===== config.mk =====
export PLATFORM = asap7
export DESIGN_NAME = systolic_ctrl_flat
export DESIGN_NICKNAME = d
export VERILOG_FILES = /design/src/rtl/systolic_pkg.sv /design/src/rtl/systolic_if.sv /design/src/rtl/systolic_ctrl_skew_mask.sv /design/src/rtl/systolic_ctrl.sv /design/src/flat_wrapper.sv
export SDC_FILE = /design/constraint.sdc
export NUM_CORES = 1
export LEC_CHECK = 0
export ABC_CLOCK_PERIOD_IN_PS = 730
export BUFFER_PORTS_ARGS = -buffer_cell BUFx3_ASAP7_75t_R
export CAP_MARGIN = 30
export CELL_PAD_IN_SITES_DETAIL_PLACEMENT = 1
export CELL_PAD_IN_SITES_GLOBAL_PLACEMENT = 2
export CORE_UTILIZATION = 40
export CORNER = BC
export CTS_BUF_LIST = BUFx8_ASAP7_75t_R
export CTS_CLUSTER_SIZE = 16
export DETAILED_ROUTE_END_ITERATION = 6
export PLACE_DENSITY_LB_ADDON = 0.1
export SLEW_MARGIN = 20
export SYNTH_ARGS = -nofsm -noshare
export SYNTH_HDL_FRONTEND = slang
export SYNTH_SLANG_ARGS = --single-unit

===== constraint.sdc =====
# times in ps, capacitances in fF
create_clock -name clk -period 730 [get_ports clk]
set_input_delay 73 -clock clk [delete_from_list [all_inputs] [get_ports clk]]
set_output_delay 73 -clock clk [all_outputs]
set_load 1 [all_outputs]

===== src/rtl/systolic_pkg.sv =====
// rtl/systolic_pkg.sv - shared constants, state encoding and helpers for the systolic tile sequencer
//
// Purpose: array geometry (N, KMAX), controller state codes and phase lengths.
// Ports:   none (package).

package systolic_pkg;

  localparam int N    = 4;   // array edge: lanes and columns per side
  localparam int KMAX = 16;  // largest legal inner dimension

  // Wavefront drain length through the aggregator.
  localparam int COLLECT_LEN = 2*N - 1;

  // State codes kept as plain constants so the state register stays a
  // bare vector; the enum below names the same codes for debug views.
  localparam logic [2:0] S_IDLE    = 3'd0;
  localparam logic [2:0] S_CLEAR   = 3'd1;
  localparam logic [2:0] S_FEED    = 3'd2;
  localparam logic [2:0] S_COLLECT = 3'd3;
  localparam logic [2:0] S_DONE    = 3'd4;

  typedef enum logic [2:0] {
    IDLE    = S_IDLE,
    CLEAR   = S_CLEAR,
    FEED    = S_FEED,
    COLLECT = S_COLLECT,
    DONE    = S_DONE
  } ctrl_state_t;

  // Feed window length: K operands plus the 2N-2 cycles of skew across
  // the array. Maximum is 22 for KMAX=16, so 5 bits suffice.
  function automatic logic [4:0] feed_len(input logic [4:0] k);
    return k + 5'(2*N - 2);
  endfunction

endpackage


===== src/rtl/systolic_if.sv =====
// rtl/systolic_if.sv - job handshake and array-control bundle of the systolic sequencer
//
// Purpose: groups the job issuer handshake and the sequencer outputs.
// Ports (signals):
//   start, k_len, res_ready           : issuer -> sequencer
//   busy, err, pe_clear, rd_en,
//   rd_addr, a_vld, b_vld, agg_en,
//   agg_count, res_valid              : sequencer -> issuer / array
// Modports: master = issuer side, slave = sequencer side.

interface systolic_if;
  import systolic_pkg::*;

  logic         start;
  logic [4:0]   k_len;
  logic         res_ready;
  logic         busy;
  logic         err;
  logic         pe_clear;
  logic         rd_en;
  logic [4:0]   rd_addr;
  logic [N-1:0] a_vld;
  logic [N-1:0] b_vld;
  logic         agg_en;
  logic [4:0]   agg_count;
  logic         res_valid;

  modport master (
    output start, k_len, res_ready,
    input  busy, err, pe_clear, rd_en, rd_addr, a_vld, b_vld,
           agg_en, agg_count, res_valid
  );

  modport slave (
    input  start, k_len, res_ready,
    output busy, err, pe_clear, rd_en, rd_addr, a_vld, b_vld,
           agg_en, agg_count, res_valid
  );

endinterface


===== src/rtl/systolic_ctrl_skew_mask.sv =====
// rtl/systolic_ctrl_skew_mask.sv - skewed operand-valid window for the array edges
//
// Purpose: lane i carries operand k=t-i, valid while 0 <= t-i < K.
// Ports:
//   t    in  5  feed step index
//   k    in  5  inner dimension K
//   mask out N  per-lane valid window

module skew_mask
  import systolic_pkg::*;
(
  input  logic [4:0]   t,
  input  logic [4:0]   k,
  output logic [N-1:0] mask
);

  for (genvar i = 0; i < N; i++) begin : g_lane
    localparam logic [5:0] LANE = 6'(i);
    // 6-bit compare so LANE+K cannot overflow.
    assign mask[i] = ({1'b0, t} >= LANE) && ({1'b0, t} < LANE + {1'b0, k});
  end

endmodule


===== src/rtl/systolic_ctrl.sv =====
// rtl/systolic_ctrl.sv - job sequencer for the 4x4 systolic matrix-multiply tile
//
// Purpose: accepts a job (K), clears the PEs, drives the skewed operand
//          feed, steps the aggregator wavefront, then holds result-valid.
// Ports:
//   clk    in  clock
//   rst_n  in  asynchronous active-low reset
//   bus    slave modport of systolic_if (handshake and array controls)

module systolic_ctrl
  import systolic_pkg::*;
(
  input  logic       clk,
  input  logic       rst_n,
  systolic_if.slave  bus
);

  logic [2:0]   state, state_nxt;
  logic [4:0]   t, t_nxt;
  logic [4:0]   k;
  logic         err_q;
  logic [N-1:0] vld_q;
  logic [N-1:0] win_nxt;
  logic         k_ok;
  logic         accept;

  assign k_ok   = (bus.k_len != 5'd0) && (bus.k_len <= 5'(KMAX));
  assign accept = (state == S_IDLE) && bus.start && k_ok;

  always_comb begin
    state_nxt = state;
    t_nxt     = 5'd0;
    case (state)
      S_IDLE: begin
        if (accept) state_nxt = S_CLEAR;
      end
      S_CLEAR: begin
        state_nxt = S_FEED;
      end
      S_FEED: begin
        if (t == feed_len(k) - 5'd1) state_nxt = S_COLLECT;
        else                         t_nxt     = t + 5'd1;
      end
      S_COLLECT: begin
        if (t == 5'(COLLECT_LEN - 1)) state_nxt = S_DONE;
        else                          t_nxt     = t + 5'd1;
      end
      S_DONE: begin
        if (bus.res_ready) state_nxt = S_IDLE;
      end
      default: begin
        state_nxt = S_IDLE;
      end
    endcase
  end

  // The mask is evaluated on the next step index so the registered copy
  // lines up with t during FEED instead of trailing it by a cycle.
  skew_mask u_skew_mask (
    .t    (t_nxt),
    .k    (k),
    .mask (win_nxt)
  );

  always_ff @(posedge clk or negedge rst_n) begin
    if (!rst_n) begin
      state <= S_IDLE;
      t     <= 5'd0;
      k     <= 5'd1;
      err_q <= 1'b0;
      vld_q <= '0;
    end else begin
      state <= state_nxt;
      t     <= t_nxt;
      err_q <= (state == S_IDLE) && bus.start && !k_ok;
      vld_q <= (state_nxt == S_FEED) ? win_nxt : '0;
      if (accept) k <= bus.k_len;
    end
  end

  // Everything below decodes registered state only.
  assign bus.busy      = (state != S_IDLE);
  assign bus.err       = err_q;
  assign bus.pe_clear  = (state == S_CLEAR);
  assign bus.rd_en     = (state == S_FEED) && (t < k);
  assign bus.rd_addr   = bus.rd_en ? t : 5'd0;
  assign bus.a_vld     = vld_q;
  assign bus.b_vld     = vld_q;
  assign bus.agg_en    = (state == S_COLLECT);
  assign bus.agg_count = (state == S_COLLECT) ? t : 5'd0;
  assign bus.res_valid = (state == S_DONE);

endmodule


===== src/flat_wrapper.sv =====
// flat-port wrapper written by rule: the top's interface ports become plain ports
module systolic_ctrl_flat import systolic_pkg::*;
  (clk, rst_n, bus_start, bus_k_len, bus_res_ready, bus_busy, bus_err, bus_pe_clear, bus_rd_en, bus_rd_addr, bus_a_vld, bus_b_vld, bus_agg_en, bus_agg_count, bus_res_valid);
  systolic_if bus_i ();
  input  logic clk;
  input  logic rst_n;
  input wire logic [$bits(bus_i.start)-1:0] bus_start;
  input wire logic [$bits(bus_i.k_len)-1:0] bus_k_len;
  input wire logic [$bits(bus_i.res_ready)-1:0] bus_res_ready;
  output wire logic [$bits(bus_i.busy)-1:0] bus_busy;
  output wire logic [$bits(bus_i.err)-1:0] bus_err;
  output wire logic [$bits(bus_i.pe_clear)-1:0] bus_pe_clear;
  output wire logic [$bits(bus_i.rd_en)-1:0] bus_rd_en;
  output wire logic [$bits(bus_i.rd_addr)-1:0] bus_rd_addr;
  output wire logic [$bits(bus_i.a_vld)-1:0] bus_a_vld;
  output wire logic [$bits(bus_i.b_vld)-1:0] bus_b_vld;
  output wire logic [$bits(bus_i.agg_en)-1:0] bus_agg_en;
  output wire logic [$bits(bus_i.agg_count)-1:0] bus_agg_count;
  output wire logic [$bits(bus_i.res_valid)-1:0] bus_res_valid;
  assign bus_i.start = bus_start;
  assign bus_i.k_len = bus_k_len;
  assign bus_i.res_ready = bus_res_ready;
  assign bus_busy = bus_i.busy;
  assign bus_err = bus_i.err;
  assign bus_pe_clear = bus_i.pe_clear;
  assign bus_rd_en = bus_i.rd_en;
  assign bus_rd_addr = bus_i.rd_addr;
  assign bus_a_vld = bus_i.a_vld;
  assign bus_b_vld = bus_i.b_vld;
  assign bus_agg_en = bus_i.agg_en;
  assign bus_agg_count = bus_i.agg_count;
  assign bus_res_valid = bus_i.res_valid;
  systolic_ctrl u_core (.clk(clk), .rst_n(rst_n), .bus(bus_i));
endmodule

; ---- Word level (Yosys, flattened, before mapping)
; Cells that the tools add are included.
; W data, S select, Z words.
[totals]
register_bits = 18
in_bits = 9
[op_classes]
muxes = 11
n_addsub = 6
order_cmp = 9
eq_ne = 7
n_reduce_logical = 12
[ops]
columns = operator, n
row1 = $mux W5, 4
row2 = $lt A5 B6 Y1, 3
row3 = $pmux W3 S5, 1
row4 = $add A2 B5 Y6 const A, 2
row5 = $mux W3, 4
row6 = $ge A5 B2 Y1 const B, 2
row7 = $lt A5 B5 Y1, 2
row8 = $pmux W5 S2, 1
row9 = $eq A3 B2 Y1 const B, 3
row10 = $logic_and A1 B1 Y1, 8
row11 = $add A1 B5 Y6 const A, 1
row12 = $add A5 B1 Y5 const B, 1
row13 = $add A5 B3 Y5 const B, 1
row14 = $eq A5 B3 Y1 const B, 1
row15 = $eq A5 B5 Y1, 1
row16 = $ge A5 B1 Y1 const B, 1
row17 = $le A5 B5 Y1 const B, 1
row18 = $reduce_bool A5 Y1, 1
row19 = $sub A5 B1 Y5 const B, 1
row20 = $mux W4, 1
row21 = $eq A3 B1 Y1 const B, 1
row22 = $eq A3 B3 Y1 const B, 1
row23 = $logic_not A3 Y1, 1
row24 = $reduce_bool A3 Y1, 1
row25 = $logic_not A1 Y1, 1

; ---- Logic depth before layout (Yosys ltp)
; Gate-level depths: netlist of the first run.
[depth]
word_depth = 8
ltp_mapped = 14

; ---- Hierarchy
; A second synthesis of the first run with hierarchy kept.
[unflattened]
cells_unflattened = 194
hier_area_um2 = 24.276
[modules_own_cells]
columns = mod, area_each_um2, seq_area_each_um2, cells_each, instances
row1 = systolic_ctrl, 17.788, 6.823, 132, 1
row2 = skew_mask, 6.488, 0.000, 62, 1

; ---- Worst setup path before layout of the first run
; Ideal clock, no wire load.
[synth_path]
path_type = register -> register
startpoint = register u_core.k[2]
endpoint = register u_core.vld_q[2], in the netlist u_core.bus.a_vld[2]
required_ps = 715.1
setup_time_ps = 15.0
slack_ps = 422.1
period_less_slack_ps = 307.9
t_arrival_ps = 293.0
path_stages_with_launch = 14
cell_sequence = DFFASRHQNx1 > INVx1 > AO22x1 > AO222x2 > OR4x1 > OA22x2 > BUFx6f > NAND2x2 > INVx4 > BUFx12f > AO21x1 > OA211x2 > NAND3x1 > AND5x2
[synth_via]
elab_chain_cells = 8
word_cells_on_any_way = 13
cone_classes = add/sub (3) / order compare (2) / eq/ne (2) / mux (5) / reduce/logical (1)
[synth_rtl]
columns = item, line_no
row1 = from (decl), systolic_ctrl.sv:20  ; logic [4:0] k;
row2 = from (signal assigned), systolic_ctrl.sv:77  ; if (accept) k <= bus.k_len;
row3 = $add A5 B3 Y5 *, systolic_pkg.sv:33  ; return k + 5'(2*N - 2);
row4 = $sub A5 B1 Y5 *, systolic_ctrl.sv:41  ; if (t == feed_len(k) - 5'd1) state_nxt = S_COLLECT;
row5 = $eq A5 B5 Y1 *, systolic_ctrl.sv:41
row6 = $mux W5 *, systolic_ctrl.sv:41
row7 = $pmux W5 S2 *, systolic_ctrl.sv:33  ; case (state)
row8 = net u_core.t_nxt[3], systolic_ctrl.sv:19  ; logic [4:0] t, t_nxt;
row9 = $lt A5 B6 Y1 / $ge A5 B2 Y1 (equally long branches), systolic_ctrl_skew_mask.sv:20  ; assign mask[i] = ({1'b0, t} >= LANE) && ({1'b0, t} < LANE + {1'b0, k});
row10 = $logic_and A1 B1 Y1 *, systolic_ctrl_skew_mask.sv:20
row11 = $mux W4 *, systolic_ctrl.sv:76  ; vld_q <= (state_nxt == S_FEED) ? win_nxt : '0;
row12 = to (signal assigned), systolic_ctrl.sv:76
row13 = to (decl), systolic_ctrl.sv:22  ; logic [N-1:0] vld_q;
; Mark *: on every way through the listed nets, which the timed path passes. The rest lies on a longest branch.
; A chain may end at the register's enable or synchronous reset.

; ---- Worst setup path after layout of the first run
[layout_path]
startpoint = register u_core.k[3]
endpoint = register u_core.vld_q[3], in the netlist u_core.bus.a_vld[3]
[layout_via]
elab_chain_cells = 8
word_cells_on_any_way = 13
cone_classes = add/sub (3) / order compare (2) / eq/ne (2) / mux (5) / reduce/logical (1)
[layout_rtl]
columns = item, line_no
row1 = $add A5 B3 Y5, systolic_pkg.sv:33
row2 = $sub A5 B1 Y5, systolic_ctrl.sv:41
row3 = $eq A5 B5 Y1, systolic_ctrl.sv:41
row4 = $mux W5, systolic_ctrl.sv:41
row5 = $pmux W5 S2, systolic_ctrl.sv:33
row6 = $lt A5 B6 Y1 / $ge A5 B2 Y1 (equally long branches), systolic_ctrl_skew_mask.sv:20
row7 = $logic_and A1 B1 Y1, systolic_ctrl_skew_mask.sv:20
row8 = $mux W4 *, systolic_ctrl.sv:76
; Mark *: on every way between the ends. The rest lies on a longest branch, timed or not.

==> results.toml, run 1 <==
[power_and_ir_drop]
power.density_nw_per_um2 = 12100
p_total_mw = 0.355
ir_drop_mv = 2.23
leakagePower_nw = 16.9

[yosys]
synth_seq_cells = 18
netlist_area_sq_um = 25.6
seq_area_frac_synth = 0.267
ys.flop_type = "DFFASRHQNx1"
async_reset_ff_frac = 1.00
netlist_instances = 206
yosysWarnings = 1
avgSynthCellArea_sq_um = 0.124
yosysUniqueCellTypes = 36

[drt]
wl_per_cell_microns = 1.98
route.m3.wl_microns = 302
antenna_left = 0
drtPass1Iterations = 4
first_iter_violations = 67
num_vias = 1986
wl_microns = 586
drc = 0
vias_per_cell = 6.71
wl_m4_microns = 49
drt-m2-wl_microns = 224

[finish]
fin_nets = 249
fin_cells = 296
drive_gt1_frac = 0.391
n_antenna_cell = 0
syn_to_final_growth_pct = 14.9
fill_cells = 442

[sta]
fin_crit_ps = 375
skew_ps = 1.31
setup_viol = 0
rsz0062_at_grt = "false"
hold_viol = 0
tns_ps = 0
max_freq_mhz = 2670
relSlewSlack = 0.587
worst_pin_slew_ps = 132
final_max_slew_viol_count = 0
timing.final.crit_share = 0.514

[worst_setup_path]
arrival_ps = 396
end_kind = "register"
startpoint_type = "register"
crit_end = "u_core.bus.a_vld[3]$_DFF_PN0_"
crit_required_ps = 751
critPathKind = "reg -> reg"
critPathMaxFanout = 19
r2r_cells = 10
reg2reg_slack_ps = 355
r2r-end = "u_core.bus.a_vld[3]$_DFF_PN0_"
critPathLaunch = "u_core.k[3]$_DFFE_PN0P_"
r2r-start = "u_core.k[3]$_DFFE_PN0P_"

[global_routing]
grt_max_degree = 20
grt_pass1_vias = 1931
gr-usage-all-layers = 0.0728
grt-ovfl-total = 0
grt_pass1_wl_microns = 941

[clock_tree]
cts_resized = 0
cts_htree_levels = 1
clkSinkCount = 18
clock_latency_ps = 34
cts_tree = "done"
post-cts-setup-buffers = 0
clk_pin_slew_worst_paths_ps = 11
numCtsBuffers = 3
hold_buffers = 0
clockRootBuffer = "BUFx8"
clockBufferDepth = 2

[die]
num_io_pins = 33
die_x_microns = 10
rows = 29
core_area_sq_um = 62.2
die_area_sq_um = 100
initial_core_util = 0.412
chipHeight_microns = 10

[placed_design]
place_inst = 293
io_buffers = 32
dp.final_hpwl_microns = 468
gp_congestion = 0.525

[worst_hold_path]
min_path_type = "in -> async"

[run_status]
status = "finished clean"

[job]
max_cap_viol_count = 0
final cells by class:
class                   count  area [sq um]  area share
flip-flops and latches     18          6.82       0.232
repair buffers             32          2.80      0.0952
tie cells                  18         0.787      0.0268
inverters                  26          1.24      0.0421
multi-input cells         141          15.5       0.529
clock buffers               3         0.525      0.0178
well taps                  58          1.69      0.0575
placed cells by master (no fill, tap or decap), types with 7 or more instances in the layout:
| cell type | netlist | routed |
|---|---|---|
| AND3x1 | 10 | 10 |
| INVx1 | 23 | 23 |
| TIEHIx1 | 1 | 18 |
| AND2x2 | 7 | 7 |
| OA21x2 | 9 | 9 |
| OAI21x1 | 8 | 8 |
| NAND2x1 | 9 | 9 |
| DFFASRHQNx1 | 18 | 18 |
| NOR2x1 | 18 | 18 |
| XNOR2x2 | 7 | 7 |
| AO21x1 | 13 | 13 |
| OR3x1 | 10 | 10 |
| MAJx2 | 7 | 7 |
| BUFx3 | 1 | 32 |
critical path, stage by stage, from the launching register on:
cell	delay (ps)
DFFASRHQNx1	94
XOR2x2	47
AO222x2	32
OR4x1	32
OA22x2	33
NAND2x2	19
INVx4	13
AO222x2	33
AOI211x1	10
OA211x2	22
OA211x2	20
cells in the mapped netlist (4+ instances only):
cell type	number	area [sq um]
OR2x2	4	0.350
BUFx2	14	1.02
AO22x1	4	0.525
NAND2x1	9	0.787
XNOR2x2	7	1.12
OA21x2	9	0.919
OA22x2	4	0.583
INVx1	23	1.01
XOR2x2	4	0.642
AND3x1	10	0.875
OR3x1	10	0.875
NOR2x1	18	1.57
DFFASRHQNx1	18	6.82
MAJx2	7	0.919
AND2x2	7	0.612
BUFx6f	4	0.583
AO21x1	13	1.14
OAI21x1	8	0.933
OA211x2	6	0.700
kinds of logic (layout without fill, tap and decap cells):
| family | after synthesis | after routing | share of synthesized area |
|---|---|---|---|
| AND/OR/NAND/NOR | 67 | 67 | 0.248 |
| AO/OA/AOI/OAI | 56 | 56 | 0.255 |
| buffers and inverters | 46 | 61 | 0.125 |
| flip-flops | 18 | 18 | 0.267 |
| XOR/XNOR | 11 | 11 | 0.0689 |
| adder cells (fa/ha/maj) | 7 | 7 | 0.0359 |
| other | 1 | 18 | 0.00171 |
state kept, by name (all words and copies together), names as in the netlist:
signal	flops
u_core.bus.err	1
u_core.t	5
u_core.bus.a_vld	4
u_core.k	5
u_core.state	3
worst min-delay path by stage:
stage	end	slack, ps	depth (start not counted)
finish	u_core.state[2]$_DFF_PN0_	40	1
global placement	u_core.state[2]$_DFF_PN0_	65	2
detailed placement	u_core.bus.err$_DFF_PN0_	67	3
global route	u_core.state[2]$_DFF_PN0_	41	1
CTS	u_core.state[2]$_DFF_PN0_	41	1
floorplan	u_core.k[0]$_DFFE_PN1P_	47	0
where the power goes:
| group | leakage (nW) | switching, mW | internal [mW] | total [mW] |
|---|---|---|---|---|
| Clock | 0.457 | 0.0126 | 0.0187 | 0.0312 |
| Sequential | 1.97 | 0.0376 | 0.0500 | 0.0876 |
| Combinational | 14.5 | 0.108 | 0.128 | 0.236 |
| Total | 16.9 | 0.158 | 0.197 | 0.355 |
routing by layer:
layer | GRT usage | vias to the layer above | share of wire
M7 | 0 | - | 0
M1 | - | 752 | -
M6 | 0 | 0 | 0
M3 | 0.159 | 105 | 0.52
M4 | 0.0177 | 11 | 0.084
M5 | 0.0103 | 0 | 0.015
M2 | 0.161 | 1118 | 0.38
per-stage QoR:
step	util	cell area [sq um]	hold slack (ps)	setup slack, ps
after detailed placement	0.465	28.9	66.9	359
after global placement	0.465	28.9	65.2	366
after floorplan	-	26.3	47.2	422
final	0.473	29.4	40.1	355
after global routing	0.473	29.4	40.5	346
after CTS	0.473	29.4	41.5	357
Power figures use the tool's default switching activity.
==> inputs of run 2 (changes only) <==
ABC_CLOCK_PERIOD_IN_PS = 350   (was 730)
CORE_UTILIZATION = 37   (was 40)
clock period = 350 ps   (was 730 ps; I/O delays follow)
==> run 2 against run 1 <==
  * Hold slack worse by 37 ps
  * First-iteration DRC count decreased by 72%
  * Register-to-register slack got worse by 340 ps
  * Power is 120% higher
  * Critical path depth rose by 1
  * Count of clock-buffer cells in the layout up 1
  * Clock skew is 0.88 ps higher
  * Cell count grew 4.7%
  * Combinational power grew 140%
  * Largest power group unchanged
==> results.toml, run 2 (synthesized netlist as in run 1, its figures left out) <==
[global_routing]
grt_max_degree = 19
grt_pass1_vias = 1850
gr-usage-all-layers = 0.0709
grt-ovfl-total = 0
grt_pass1_wl_microns = 970

[worst_setup_path]
path_common_cell = "OA22x2"
end_kind = "register"
cp_cell_sequence = "NOR2x1 -> AO21x1 -> AO22x1 -> OR4x1 -> OA22x2 -> NAND2x2 -> INVx4 -> OA22x2 -> OA211x2 -> NAND3x1 -> AND5x2"
cpMaxStageDelayCell = "DFFASRHQNx1"
critPathKind = "reg -> reg"
arrival_ps = 351
startpoint_type = "register"
crit_family = "compound AO/OA/AOI/OAI gates"
critical_path_buf_inv_count = 1
crit_required_ps = 370
critPathMaxFanout = 13
critPathMaxStageDelay_ps = 63

[drt]
drt-m2-wl_microns = 259
top_layer = "M5"
drc = 0
vias_per_cell = 6.40
wl_microns = 606
drtPass1Iterations = 3
first_iter_violations = 19
antenna_left = 0
num_vias = 1984
wl_m4_microns = 32
wl_per_cell_microns = 1.95
route.m3.wl_microns = 294

[die]
chipHeight_microns = 10.3
die_area_sq_um = 106
initial_core_util = 0.383
core_area_sq_um = 66.9
num_io_pins = 33
die_x_microns = 10.3
rows = 30

[clock_tree]
clock_latency_ps = 34
cts_tree = "done"
hold_buffers = 0
cts_resized = 0
cts_htree_levels = 1
clockRootBuffer = "BUFx8"
clkSinkCount = 18
post-cts-setup-buffers = 0
numCtsBuffers = 3
clockBufferDepth = 2
clk_pin_slew_worst_paths_ps = 11

[finish]
n_antenna_cell = 0
drive_gt1_frac = 0.420
syn_to_final_growth_pct = 19.5
final_util = 0.457
fin_cells = 310
fin_nets = 260
layout_commonest_cell = "BUFx3"
final_cell_mix = "43 x BUFx3, 23 x INVx1, 18 x NOR2x1, 18 x DFFASRHQNx1, 18 x TIEHIx1"

[sta]
rsz0062_at_grt = "false"
max_freq_mhz = 3020
final_max_slew_viol_count = 0
timing.final.crit_share = 0.945
skew_ps = 2.19
setup_viol = 0
worst_pin_slew_ps = 71.2
relSlewSlack = 0.778
tns_ps = 0
hold_viol = 0
fin_crit_ps = 331

[placed_design]
place_inst = 306
io_buffers = 32
dp.final_hpwl_microns = 477
gp_congestion = 0.536

[run_status]
status = "finished clean"

[power_and_ir_drop]
power.density_nw_per_um2 = 25500
ir_drop_mv = 3.71
leakagePower_nw = 18.0

[job]
max_cap_viol_count = 0

[worst_hold_path]
min_path_type = "in -> async"
[run 2: cell count changes in the layout (fill, tap and decap cells not counted)]
| cell | before | now |
|---|---|---|
| BUFx3 | 32 | 43 |
| BUFx8 | 3 | 4 |
[run 2: final cells by class]
cell class,instances,area (sq um)
fill,472,36.3
multi-input combinational,141,15.5
sequential,18,6.82
timing repair buffer,43,3.76
tap,60,1.75
inverter,26,1.24
tie,18,0.787
clock buffer,4,0.700
[run 2: power by group]
part           switching, mW  internal, mW
Combinational          0.279         0.287
Sequential            0.0329         0.104
Clock                 0.0273        0.0516
[run 2: worst register-to-register path, delay by kind of cell, from the launching register on]
family / cells / stage delay, ps
AO/OA/AOI/OAI: 5 / 126
AND/OR/NAND/NOR: 5 / 115
buffers and inverters: 1 / 14
flip-flops: 1 / 63
[run 2: per-layer routing]
layer  vias to the layer above  GRT usage
M3                          92      0.139
M2                        1093      0.172
M7                           -          0
M5                           0     0.0222
M6                           0          0
M4                          24     0.0105
M1                         775          -
[run 2: per-stage QoR]
step	power [mW]	setup slack (ps)	area, sq um	hold WS, ps
final	0.782	19.4	30.6	2.86
after global routing	0.812	12.9	30.6	3.47
after CTS	0.785	23.4	30.6	3.68
after detailed placement	0.704	26.8	29.9	38.1
after global placement	0.708	25.8	29.9	38.3
after floorplan	0.626	42.1	26.3	9.21
[run 2: path summary, 6_finish.rpt]
check	start	end	slack, ps	depth (start not counted)
min in group clk	bus_k_len[2]	u_core.k[2]$_DFFE_PN0P_	13	2
max in group asynchronous	rst_n	u_core.k[0]$_DFFE_PN1P_	322	1
min reg2reg	u_core.state[2]$_DFF_PN0_	u_core.bus.err$_DFF_PN0_	66	3
min	rst_n	u_core.k[3]$_DFFE_PN0P_	3	1
max	u_core.k[1]$_DFFE_PN0P_	u_core.bus.a_vld[2]$_DFF_PN0_	19	11
max reg2reg	u_core.k[1]$_DFFE_PN0P_	u_core.bus.a_vld[2]$_DFF_PN0_	19	11
==> inputs of run 3 (changes only) <==
BUFFER_PORTS_ARGS = not set   (was -buffer_cell BUFx3_ASAP7_75t_R)
CORE_UTILIZATION = 40   (was 37)
DONT_BUFFER_PORTS = 1   (was not set)
==> run 3 against run 2 <==
  * Sequential cell count did not move
  * Fmax is 0.49% higher
  * First-iteration DRC count increased to 3.7 times the previous value
  * Cell count fell by 11%
  * Die area decreased by 6.1%
  * Sequential share of layout area is 2.5 points higher
==> results.toml, run 3 (synthesized netlist as in run 1, its figures left out) <==
[die]
die_x_microns = 10
core_area_sq_um = 62.2
initial_core_util = 0.412
die_area_sq_um = 100
rows = 29
num_io_pins = 33
chipHeight_microns = 10

[global_routing]
grt_max_degree = 19
grt_pass1_vias = 1808
grt_pass1_wl_microns = 917
grt-ovfl-total = 0
gr-usage-all-layers = 0.0724

[sta]
worst_pin_slew_ps = 72.1
setup_viol = 0
fin_crit_ps = 329
hold_ws_ps = 0.890
final_max_slew_viol_count = 0
fin_ws_ps = 21.0
skew_ps = 2.18
rsz0062_at_grt = "false"
hold_viol = 0
timing.final.crit_share = 0.940
relSlewSlack = 0.775
tns_ps = 0
max_freq_mhz = 3040

[placed_design]
place_inst = 271
postPlaceCellArea_sq_um = 27.0
io_buffers = 0
gp_congestion = 0.520
dp.final_hpwl_microns = 461
place_worst_setup_slack_ps = 25.1

[worst_setup_path]
critPathLaunch = "u_core.k[1]$_DFFE_PN0P_"
end_kind = "register"
r2r-end = "u_core.bus.a_vld[3]$_DFF_PN0_"
critPathMaxStageDelay_ps = 62
cp_cell_sequence = "NOR2x1 -> AO21x1 -> AO22x1 -> OR4x1 -> OA22x2 -> NAND2x2 -> INVx3 -> OA211x2 -> OAI21x1 -> AO21x1 -> OA211x2"
cpMaxStageDelayCell = "DFFASRHQNx1"
r2r_cells = 11
critPathKind = "reg -> reg"
r2r-start = "u_core.k[1]$_DFFE_PN0P_"
critical_path_buf_inv_count = 1
startpoint_type = "register"
reg2reg_slack_ps = 21
critPathMaxFanout = 9
crit_required_ps = 370
arrival_ps = 349
crit_family = "compound AO/OA/AOI/OAI gates"

[clock_tree]
clockBufferDepth = 2
clk_pin_slew_worst_paths_ps = 12
cts_resized = 0
cts_htree_levels = 1
clock_latency_ps = 34
clkSinkCount = 18
cts_tree = "done"
numCtsBuffers = 3
clockRootBuffer = "BUFx8"

[drt]
antenna_left = 0
wl_microns = 587
first_iter_violations = 71
wl_m4_microns = 44
drt-m2-wl_microns = 244
drc = 0
route.m3.wl_microns = 285
num_vias = 1958
vias_per_cell = 7.12
drtPass1Iterations = 3
wl_per_cell_microns = 2.13

[finish]
final_util = 0.443
final_cell_mix = "23 x INVx1, 18 x NOR2x1, 18 x DFFASRHQNx1, 18 x TIEHIx1, 13 x AO21x1"
fin_cells = 275
n_antenna_cell = 0
layout.area.seq_sq_um = 6.82
multiInputGateArea_sq_um = 15.5
fin_nets = 228
design_area_sq_um = 27.6
syn_to_final_growth_pct = 7.63
drive_gt1_frac = 0.332
fill_cells = 423
layout_commonest_cell = "INVx1"

[power_and_ir_drop]
p_total_mw = 0.724
p_int_mw = 0.397
power.density_nw_per_um2 = 26300
p_sw_frac = 0.452
leakagePower_nw = 15.2
power.clock.fraction = 0.089
seqPwrFrac = 0.186
pwr-share-comb = 0.725
ir_drop_mv = 3.91
switchingPower_mw = 0.328

[job]
max_cap_viol_count = 0

[worst_hold_path]
min_path_cells = 1
min_path_type = "in -> reg"
min_to = "u_core.k[1]$_DFFE_PN0P_"
hp-start = "bus_k_len[1]"

[run_status]
status = "finished clean"
==> run 3: cell count changes in the layout (fill, tap and decap cells not counted) <==
cell,delta
BUFx3,-33
BUFx2,+1
BUFx8,-1
==> run 3: final cells by class <==
class                   count  area share
well taps                  58      0.0614
multi-input cells         141       0.564
tie cells                  18      0.0286
inverters                  26      0.0450
flip-flops and latches     18       0.248
clock buffers               3      0.0190
repair buffers             11      0.0344
==> run 3: worst reg2reg max path, stage delays in order, from the launching register on <==
cell         delay [ps]
DFFASRHQNx1          62
NOR2x1               28
AO21x1               25
AO22x1               21
OR4x1                27
OA22x2               32
NAND2x2              25
INVx3                16
OA211x2              33
OAI21x1               9
AO21x1               17
OA211x2              19
==> run 3: layer usage <==
layer,track usage,part of all wire
M7,0,0
M3,0.146,0.49
M5,0.0141,0.019
M2,0.173,0.42
M4,0.0160,0.075
M6,0,0
==> run 3: power groups by stage <==
stage	Combinational [mW]	Clock, mW	Sequential [mW]
floorplan	0.503	0	0.124
global placement	0.519	0	0.135
detailed placement	0.522	0	0.136
CTS	0.526	0.0642	0.135
global route	0.547	0.0664	0.137
finish	0.525	0.0644	0.135
==> run 3: what timing repair did <==
item	4_1_cts	5_1_grt
hold buffers	1	0
hold endpoints to repair	18	0
setup buffers	0	0
==> run 3: worst max path at each step <==
| stage | endpoint | slack (ps) | cells after the start |
|---|---|---|---|
| after floorplan | u_core.bus.a_vld[2]$_DFF_PN0_ | 42 | 13 |
| after global placement | u_core.bus.a_vld[3]$_DFF_PN0_ | 26 | 11 |
| after detailed placement | u_core.bus.a_vld[3]$_DFF_PN0_ | 25 | 11 |
| after CTS | u_core.bus.a_vld[3]$_DFF_PN0_ | 23 | 11 |
| after global routing | u_core.bus.a_vld[2]$_DFF_PN0_ | 11 | 11 |
| final | u_core.bus.a_vld[3]$_DFF_PN0_ | 21 | 11 |
